--- config.mk ---
export PLATFORM = asap7
export DESIGN_NAME = roll_history_flat
export DESIGN_NICKNAME = d
export VERILOG_FILES = /design/src/rtl/roll_history_if.sv /design/src/rtl/roll_history.sv /design/src/flat_wrapper.sv
export SDC_FILE = /design/constraint.sdc
export NUM_CORES = 1
export LEC_CHECK = 0
export ABC_AREA = 1
export BUFFER_PORTS_ARGS = -buffer_cell BUFx2_ASAP7_75t_R
export CAP_MARGIN = 0
export CELL_PAD_IN_SITES_DETAIL_PLACEMENT = 0
export CELL_PAD_IN_SITES_GLOBAL_PLACEMENT = 1
export CORE_ASPECT_RATIO = 1.2
export CORE_UTILIZATION = 42
export CORNER = WC
export CTS_CLUSTER_DIAMETER = 20
export CTS_CLUSTER_SIZE = 16
export DETAILED_ROUTE_END_ITERATION = 12
export GPL_TIMING_DRIVEN = 0
export PLACE_DENSITY = 0.82
export SYNTH_ARGS = -nofsm -noshare
export SYNTH_HDL_FRONTEND = slang
export SYNTH_SLANG_ARGS = --single-unit
--- constraint.sdc ---
# times in ps, capacitances in fF
create_clock -name i_clk -period 810 [get_ports i_clk]
set_input_delay 162 -clock i_clk [delete_from_list [all_inputs] [get_ports i_clk]]
set_output_delay 162 -clock i_clk [all_outputs]
set_load 2 [all_outputs]
--- src/rtl/roll_history_if.sv ---
// Bus bundle for the roll history display block.
// Carries the roll strobe/value, the browse and clear pulses, and the display outputs.
interface roll_history_if;
  logic       i_valid;
  logic [3:0] i_value;
  logic       i_prev;
  logic       i_next;
  logic       i_clear;
  logic [3:0] o_value;
  logic [3:0] o_index;
  logic [4:0] o_count;
  logic       o_empty;
  logic       o_browsing;

  // Producer side: the roll generator and the user buttons.
  modport master (
    output i_valid, i_value, i_prev, i_next, i_clear,
    input  o_value, o_index, o_count, o_empty, o_browsing
  );

  // History block side.
  modport slave (
    input  i_valid, i_value, i_prev, i_next, i_clear,
    output o_value, o_index, o_count, o_empty, o_browsing
  );
endinterface

--- src/rtl/roll_history.sv ---
// Rolling history of the last DEPTH dice results with a browse cursor.
// The results are kept in a circular buffer. The newest entry is shown
// live; prev/next pulses step through older entries. A new roll always
// snaps the display back to the live view.
module roll_history #(
  parameter int DEPTH = 8
) (
  input  logic           i_clk,
  input  logic           i_rst,
  roll_history_if.slave  bus
);

  localparam int AW = $clog2(DEPTH);

  // Reject unsupported depths at elaboration time.
  if ((DEPTH < 2) || (DEPTH > 16) || ((DEPTH & (DEPTH - 1)) != 0)) begin : g_bad_depth
    $error("roll_history: DEPTH must be a power of two in 2..16");
  end

  typedef enum logic {
    S_LIVE   = 1'b0,
    S_BROWSE = 1'b1
  } state_t;

  state_t        r_state;
  state_t        w_state_next;
  logic [3:0]    r_mem [DEPTH];
  logic [AW-1:0] r_wp;
  logic [AW-1:0] w_wp_next;
  logic [4:0]    r_cnt;
  logic [4:0]    w_cnt_next;
  logic [3:0]    r_index;
  logic [3:0]    w_index_next;
  logic [3:0]    r_value;
  logic [3:0]    w_value_next;
  logic          w_wr_en;
  logic [AW-1:0] w_rd_addr;

  // Next-state logic. Priority is clear > valid > prev > next, and only
  // the winning event of a cycle has any effect.
  always_comb begin
    w_state_next = r_state;
    w_wp_next    = r_wp;
    w_cnt_next   = r_cnt;
    w_index_next = r_index;
    w_wr_en      = 1'b0;
    w_value_next = 4'd0;
    w_rd_addr    = '0;

    if (bus.i_clear) begin
      w_state_next = S_LIVE;
      w_wp_next    = '0;
      w_cnt_next   = 5'd0;
      w_index_next = 4'd0;
    end else if (bus.i_valid) begin
      w_wr_en      = 1'b1;
      w_wp_next    = r_wp + AW'(1);
      w_cnt_next   = (r_cnt == 5'(DEPTH)) ? r_cnt : r_cnt + 5'd1;
      w_index_next = 4'd0;
      w_state_next = S_LIVE;
    end else if (bus.i_prev) begin
      if (r_state == S_LIVE) begin
        // With fewer than two entries there is nothing older to show.
        if (r_cnt >= 5'd2) begin
          w_state_next = S_BROWSE;
          w_index_next = 4'd1;
        end
      end else if ({1'b0, r_index} < (r_cnt - 5'd1)) begin
        // The cursor stops at the oldest entry; it never wraps.
        w_index_next = r_index + 4'd1;
      end
    end else if (bus.i_next) begin
      if (r_state == S_BROWSE) begin
        w_index_next = r_index - 4'd1;
        if (r_index == 4'd1) begin
          w_state_next = S_LIVE;
        end
      end
    end

    // Age k is stored at (wp-1-k); the wrap happens naturally in AW bits.
    w_rd_addr = r_wp - AW'(1) - w_index_next[AW-1:0];

    // A fresh roll is shown directly, since it is not in the buffer until this edge.
    if (bus.i_clear) begin
      w_value_next = 4'd0;
    end else if (bus.i_valid) begin
      w_value_next = bus.i_value;
    end else if (w_cnt_next == 5'd0) begin
      w_value_next = 4'd0;
    end else begin
      w_value_next = r_mem[w_rd_addr];
    end
  end

  // Control and display registers. Reset takes effect without waiting for a clock edge.
  always_ff @(posedge i_clk or posedge i_rst) begin
    if (i_rst) begin
      r_state <= S_LIVE;
      r_wp    <= '0;
      r_cnt   <= 5'd0;
      r_index <= 4'd0;
      r_value <= 4'd0;
    end else begin
      r_state <= w_state_next;
      r_wp    <= w_wp_next;
      r_cnt   <= w_cnt_next;
      r_index <= w_index_next;
      r_value <= w_value_next;
    end
  end

  // Result storage. It has no reset because r_cnt already marks which entries are valid.
  always_ff @(posedge i_clk) begin
    if (w_wr_en) begin
      r_mem[r_wp] <= bus.i_value;
    end
  end

  assign bus.o_value    = r_value;
  assign bus.o_index    = r_index;
  assign bus.o_count    = r_cnt;
  assign bus.o_empty    = (r_cnt == 5'd0);
  assign bus.o_browsing = (r_state == S_BROWSE);

endmodule

--- src/flat_wrapper.sv ---
// flat-port wrapper written by rule: the top's interface ports become plain ports
module roll_history_flat 
#(
  parameter int DEPTH = 8
)
  (i_clk, i_rst, bus_i_valid, bus_i_value, bus_i_prev, bus_i_next, bus_i_clear, bus_o_value, bus_o_index, bus_o_count, bus_o_empty, bus_o_browsing);
  roll_history_if bus_i ();
  input  logic i_clk;
  input  logic i_rst;
  input wire logic [$bits(bus_i.i_valid)-1:0] bus_i_valid;
  input wire logic [$bits(bus_i.i_value)-1:0] bus_i_value;
  input wire logic [$bits(bus_i.i_prev)-1:0] bus_i_prev;
  input wire logic [$bits(bus_i.i_next)-1:0] bus_i_next;
  input wire logic [$bits(bus_i.i_clear)-1:0] bus_i_clear;
  output wire logic [$bits(bus_i.o_value)-1:0] bus_o_value;
  output wire logic [$bits(bus_i.o_index)-1:0] bus_o_index;
  output wire logic [$bits(bus_i.o_count)-1:0] bus_o_count;
  output wire logic [$bits(bus_i.o_empty)-1:0] bus_o_empty;
  output wire logic [$bits(bus_i.o_browsing)-1:0] bus_o_browsing;
  assign bus_i.i_valid = bus_i_valid;
  assign bus_i.i_value = bus_i_value;
  assign bus_i.i_prev = bus_i_prev;
  assign bus_i.i_next = bus_i_next;
  assign bus_i.i_clear = bus_i_clear;
  assign bus_o_value = bus_i.o_value;
  assign bus_o_index = bus_i.o_index;
  assign bus_o_count = bus_i.o_count;
  assign bus_o_empty = bus_i.o_empty;
  assign bus_o_browsing = bus_i.o_browsing;
  roll_history #(.DEPTH(DEPTH)) u_core (.i_clk(i_clk), .i_rst(i_rst), .bus(bus_i));
endmodule
* After elaboration in Yosys (flattened, before gate mapping)
Memories as Yosys holds them, arrays and structs flattened.
Index checks and enable logic that the tools add are counted.
** Operators by class
- $add $sub $neg :: 7
- $lt $le $gt $ge :: 2
- Eq/ne operators :: 3
- Mux-type cells :: 28
- Reduce and logical (&&, ||, !) cells :: 7
** Operators by type and width (count)
- $mux 4 :: 11
- $mux 5 :: 3
- $mux 1 :: 12
- $reduce_bool 4->1 :: 3
- $logic_not 5->1 :: 2
- $mux 3 :: 2
- $add 5x1->5 const B :: 1
- $eq 5x4->1 const B :: 1
- $ge 5x2->1 const B :: 1
- $lt 4x5->1 :: 1
- $ne 5x5->1 const B :: 1
- $sub 5x1->5 const B :: 1
- $add 4x1->4 const B :: 1
- $eq 4x1->1 const B :: 1
- $reduce_and 4->1 :: 1
- $sub 4x1->4 const B :: 1
- $add 3x1->3 const B :: 1
- $sub 3x1->3 const B :: 1
- $sub 3x3->3 :: 1
- $reduce_bool 2->1 :: 1
** Storage, ports and cells
- Flip-flop bits (word level) :: 17
- Bits in writable memories :: 32
- Word-level logic and storage cells :: 54
- Memories kept :: 1
** Memories
- u_core.r_mem :: depth 8, bits a word 4, rd ports 1, clocked after memory_dff 0, write ports 1, line roll_history.sv:27 : logic [3:0] r_mem [DEPTH];

* Longest topological paths before layout
An unclocked memory read counts as a cell.
- Word-level depth :: 12
- Depth in mapped cells :: 19

* Least setup slack after synthesis
No wires, ideal clock.
- Path kind :: register to register
- Start :: register u_core.r_cnt[1], in the netlist u_core.bus.o_count[1]
- End :: register u_core.r_value[0], in the netlist u_core.bus.o_value[0]
- Arrival time :: 846.8 ps
- Path slack :: -73.5 ps
- Stages on the path, launching flop included :: 18
- Period minus slack after synthesis :: 883.5 ps
- Cells stage by stage :: DFFASRHQNx1 > NAND2x2 > NOR2x2 > NAND2x2 > AND2x4 > OAI21x1 > OAI21x1 > NOR2x1 > AOI21x1 > AOI21x1 > OAI21x1 > FAx1 > INVx1 > BUFx4 > OAI21x1 > OAI21x1 > NOR2x1 > OAI21x1
** Between the ends
- Cells in the longest elaborated chain, start to end :: 12
- Elaborated cells on any way between the ends :: 20
- Those cells by class :: add/sub (3); order compare (2); eq/ne (1); mux (12); reduce/logical (1); memory (1)
** Ends and longest elaborated chain
- start, declared :: line roll_history.sv:30 : logic [4:0] r_cnt;
- start signal, assigned :: line roll_history.sv:107 : r_cnt <= w_cnt_next;
- $sub 5x1->5 :: line roll_history.sv:68 : end else if ({1'b0, r_index} < (r_cnt - 5'd1)) begin
- $lt 4x5->1 :: line roll_history.sv:68
- $mux 4 :: line roll_history.sv:68
- $mux 4 :: line roll_history.sv:62 : if (r_state == S_LIVE) begin
- $mux 4 :: line roll_history.sv:61 : end else if (bus.i_prev) begin
- $mux 4 :: line roll_history.sv:55 : end else if (bus.i_valid) begin
- $mux 4 :: line roll_history.sv:50 : if (bus.i_clear) begin
- $sub 3x3->3 :: line roll_history.sv:82 : w_rd_addr = r_wp - AW'(1) - w_index_next[AW-1:0];
- $mem_v2 8x4
- $mux 4 (*) :: line roll_history.sv:89 : end else if (w_cnt_next == 5'd0) begin
- $mux 4 (*) :: line roll_history.sv:87 : end else if (bus.i_valid) begin
- $mux 4 (*) :: line roll_history.sv:85 : if (bus.i_clear) begin
- named net u_core.w_value_next[0] :: line roll_history.sv:35 : logic [3:0] w_value_next;
- end signal, assigned :: line roll_history.sv:109 : r_value <= w_value_next;
- end, declared :: line roll_history.sv:34 : logic [3:0] r_value;
The timed path passes the listed nets; every way through them passes the cells marked *. The select of a mux whose other input is x is not followed.
A chain may end at the register's enable or synchronous reset.

* Worst setup path in the final report
- Start :: register u_core.r_cnt[1], in the netlist u_core.bus.o_count[1]
- End :: register u_core.r_value[1], in the netlist u_core.bus.o_value[1]
Same word-level chain as after synthesis.

==> impl_metrics.csv <==
group,metric,value,unit
clock_tree,path_clk_slew,42,ps
pwr,pwr_density_cell,3909,nW/um^2
floorplanning,ios,25,
run_status,status,"completed",
detailed_routing,drt-wirelength-per-cell,1.598,um
yosys,ys_warn_count,1,
global_routing,grt_pass1_wl,1313,um
floorplanning,die_y,13.20,um
sta,slew_headroom,28.86,%
placed_design,placed_cells,485,
worst_setup_path,critPathKind,"register to register",
worst_setup_path,path_common_cell,"OAI21x1",
yosys,synthArstFlopShare,34.69,%
floorplanning,core,102.8,um^2
floorplanning,rows,41,
final_layout,stdcell_count,505,
detailed_routing,drc,0,
sta,worst_slack,27.21,ps
run,maxCapViolCount,0,
sta,fin_tns_setup,0,ps
yosys,postSynthCellCount,365,
worst_setup_path,max_stage_delay,111,ps
final_layout,final_common_cell,"NOR2x1",
sta,hold_ws,99.23,ps
worst_setup_path,startpoint_type,"register",
detailed_routing,routed_wirelength,807,um
clock_tree,insertion_delay,85,ps
placed_design,gp_congestion,0.5449,
final_layout,seq_area,15.78,um^2
clock_tree,cts.sink_count,49,
floorplanning,die_x,11.33,um
sta,finalClockSkew,6.088,ps
global_routing,grt_use_m3,14.71,%
placed_design,io_buffers,22,
sta,fin_crit,782.8,ps
yosys,synth-main-ff-cell,"DFFHQNx1",
placed_design,hpwl,641.8,um
sta,slew_viol_final,0,
worst_setup_path,required,864,ps
floorplanning,initial_core_util,42.68,%
global_routing,track_usage,6.820,%
sta,worst_pin_slew,227.7,ps
yosys,ys_ff_latch,49,
sta,max_freq,1277,MHz
detailed_routing,postRouteAntennaNets,0,
global_routing,grtUsagem2,14.90,%
yosys,synth_top_cell_by_area,"DFFHQNx1",
global_routing,grt_max_degree,18,
clock_tree,htree_levels,2,
worst_setup_path,cp_max_fo,8,
min_path,min_path_type,"register to register",
detailed_routing,vias_per_cell,6.014,
pwr,vdd_drop_max,1.319,mV
worst_setup_path,end_kind,"register",
detailed_routing,first_pass_iters,3,
clock_tree,cts_tree,"done",
final_layout,fillCellCount,589,
yosys,seq_area_frac_synth,35.95,%
final_layout,drive_gt1_share,21.51,%
global_routing,use_m4,1.434,%
final_layout,areaGrowthSynthToFinish,14.75,%
sta,hold_violations,0,
final_layout,nets,433,
clock_tree,cts_root_buf,"BUFx4",
clock_tree,ctsResizeCount,0,
detailed_routing,vias,3037,
sta,finalSetupViolCount,0,
global_routing,busiest_layer,"M2",
detailed_routing,drtIter0Drc,47,
pwr,leakage,567.2,nW
yosys,synth_cell_types,31,
sta,period_share,96.64,%
global_routing,gr-total-overflow,0,
global_routing,grt_pass1_vias,2835,
final_layout,multi_input_area,24.10,um^2
yosys,synth_area_leaders,"DFFHQNx1 (21%), DFFASRHQNx1 (15%), NOR2x1 (11%), AO21x1 (11%), OAI21x1 (9.3%)",
worst_setup_path,critPathSlowestCell,"DFFASRHQNx1",
placed_design,pre_cts_slack,-179.9,ps
floorplanning,dieArea,149.5,um^2
yosys,synth.avg_cell_area,0.1202,um^2
yosys,netlist.area_leader.share,21.26,%
clock_tree,cts_buffer_depth,2,
clock_tree,cts_buffers,5,
yosys,netlist_area,43.89,um^2
final_layout,layout_common_cells,"NOR2x1 (57), AO21x1 (54), INVx1 (46), BUFx2 (46), OAI21x1 (35)",
final_layout,n_antenna_cell,0,
worst_setup_path,crit_chain,"NAND2x2 > NOR2x2 > NAND2x2 > AND2x4 > OAI21x1 > OAI21x1 > NOR2x1 > AOI21x1 > AOI21x1 > OAI21x1 > FAx1 > BUFx3 > INVx1 > BUFx6f > BUFx2 > AOI21x1 > OAI21x1 > OAI21x1",
worst_setup_path,crit_arrival,837,ps
==> cell type report <==
| type | count | area share, % |
|---|---|---|
| Buffer | 18 | 2.982 |
| Clock buffer | 7 | 1.390 |
| Clock inverter | 1 | 0.1448 |
| Inverter | 53 | 4.980 |
| Multi-Input combinational cell | 244 | 47.86 |
| Sequential cell | 49 | 31.33 |
| Tap cell | 82 | 4.748 |
| Tie cell | 17 | 1.477 |
| Timing Repair Buffer | 34 | 5.096 |
==> where the power goes <==
part | total, W | internal, W | switching (W)
clock network | 0.0000289 | 0.0000118 | 0.0000170
logic | 0.0000870 | 0.0000386 | 0.0000480
registers | 0.0000810 | 0.0000741 | 0.00000677
==> critical path, delay by kind of cell, from the launching register on <==
| family | cells | cell delay (ps) |
|---|---|---|
| AOI/OAI and AO/OA | 8 | 228 |
| and+or+nand+nor | 5 | 189 |
| buffers and inverters | 4 | 154 |
| DFF | 1 | 111 |
| adders and majority gates | 1 | 67 |
==> timing repair <==
item / CTS / global route
pin swaps: 2 / 4
setup buffers: 5 / 7
hold buffers: 0 / 0
setup endpoints to repair: 4 / 4
==> worst paths after layout <==
| path | cells past startpoint | startpoint | end | slack (ps) |
|---|---|---|---|---|
| max reg2reg | 18 | u_core.bus.o_count[1]$_DFF_PP0_ | u_core.bus.o_value[1]$_DFF_PP0_ | 27 |
| min reg2reg | 2 | u_core.r_mem[2][3]$_DFFE_PP_ | u_core.r_mem[2][3]$_DFFE_PP_ | 99 |
| max in group asynchronous | 2 | i_rst | u_core.r_wp[2]$_DFFE_PP0P_ | 631 |
| max | 18 | u_core.bus.o_count[1]$_DFF_PP0_ | u_core.bus.o_value[1]$_DFF_PP0_ | 27 |
| min in group asynchronous | 2 | i_rst | u_core.bus.o_value[2]$_DFF_PP0_ | 133 |
| min | 2 | u_core.r_mem[2][3]$_DFFE_PP_ | u_core.r_mem[2][3]$_DFFE_PP_ | 99 |
==> through the flow <==
step / cell area, um^2 / utilization, % / total power (W)
2_1_floorplan: 44.63 / - / 0.0001565
3_3_place_gp: 48.62 / 47.29 / 0.0001668
3_5_place_dp: 48.62 / 47.29 / 0.0001672
4_1_cts: 49.78 / 48.41 / 0.0001966
5_1_grt: 50.36 / 48.98 / 0.0002051
6_report: 50.36 / 48.98 / 0.0001969
==> routing by layer <==
metal,share of wire [%],routed length [um]
M2,38,303
M6,0,0
M7,0,0
M4,5.6,45
M5,2.4,19
M3,54,439
==> synth_stat cells (7+ instances only) <==
cell type / number
OA21x2: 7
AO21x1: 54
NOR2x1: 57
INVx1: 46
AOI21x1: 14
OAI21x1: 35
DFFHQNx1: 32
DFFASRHQNx1: 17
BUFx2: 13
AND3x1: 22
NAND2x1: 20
==> registers in the layout, indices dropped and copies added (netlist names) <==
signal / count
u_core.bus.o_value: 4
u_core.bus.o_index: 4
u_core.r_mem: 32
u_core.bus.o_browsing: 1
u_core.r_wp: 3
u_core.bus.o_count: 5
==> logic make-up (layout without fill, tap and decap cells) <==
kind of cell / Yosys count / count (layout) / synth area share, %
compound gates: 114 / 114 / 26.51
fa+ha+maj: 1 / 1 / 0.4651
other cells: 1 / 17 / 0.09967
buf+inv: 71 / 113 / 9.037
xor+xnor: 4 / 4 / 1.462
flops: 49 / 49 / 35.95
simple gates: 125 / 125 / 26.48
Note: power is estimated with default switching activity, not from simulation.
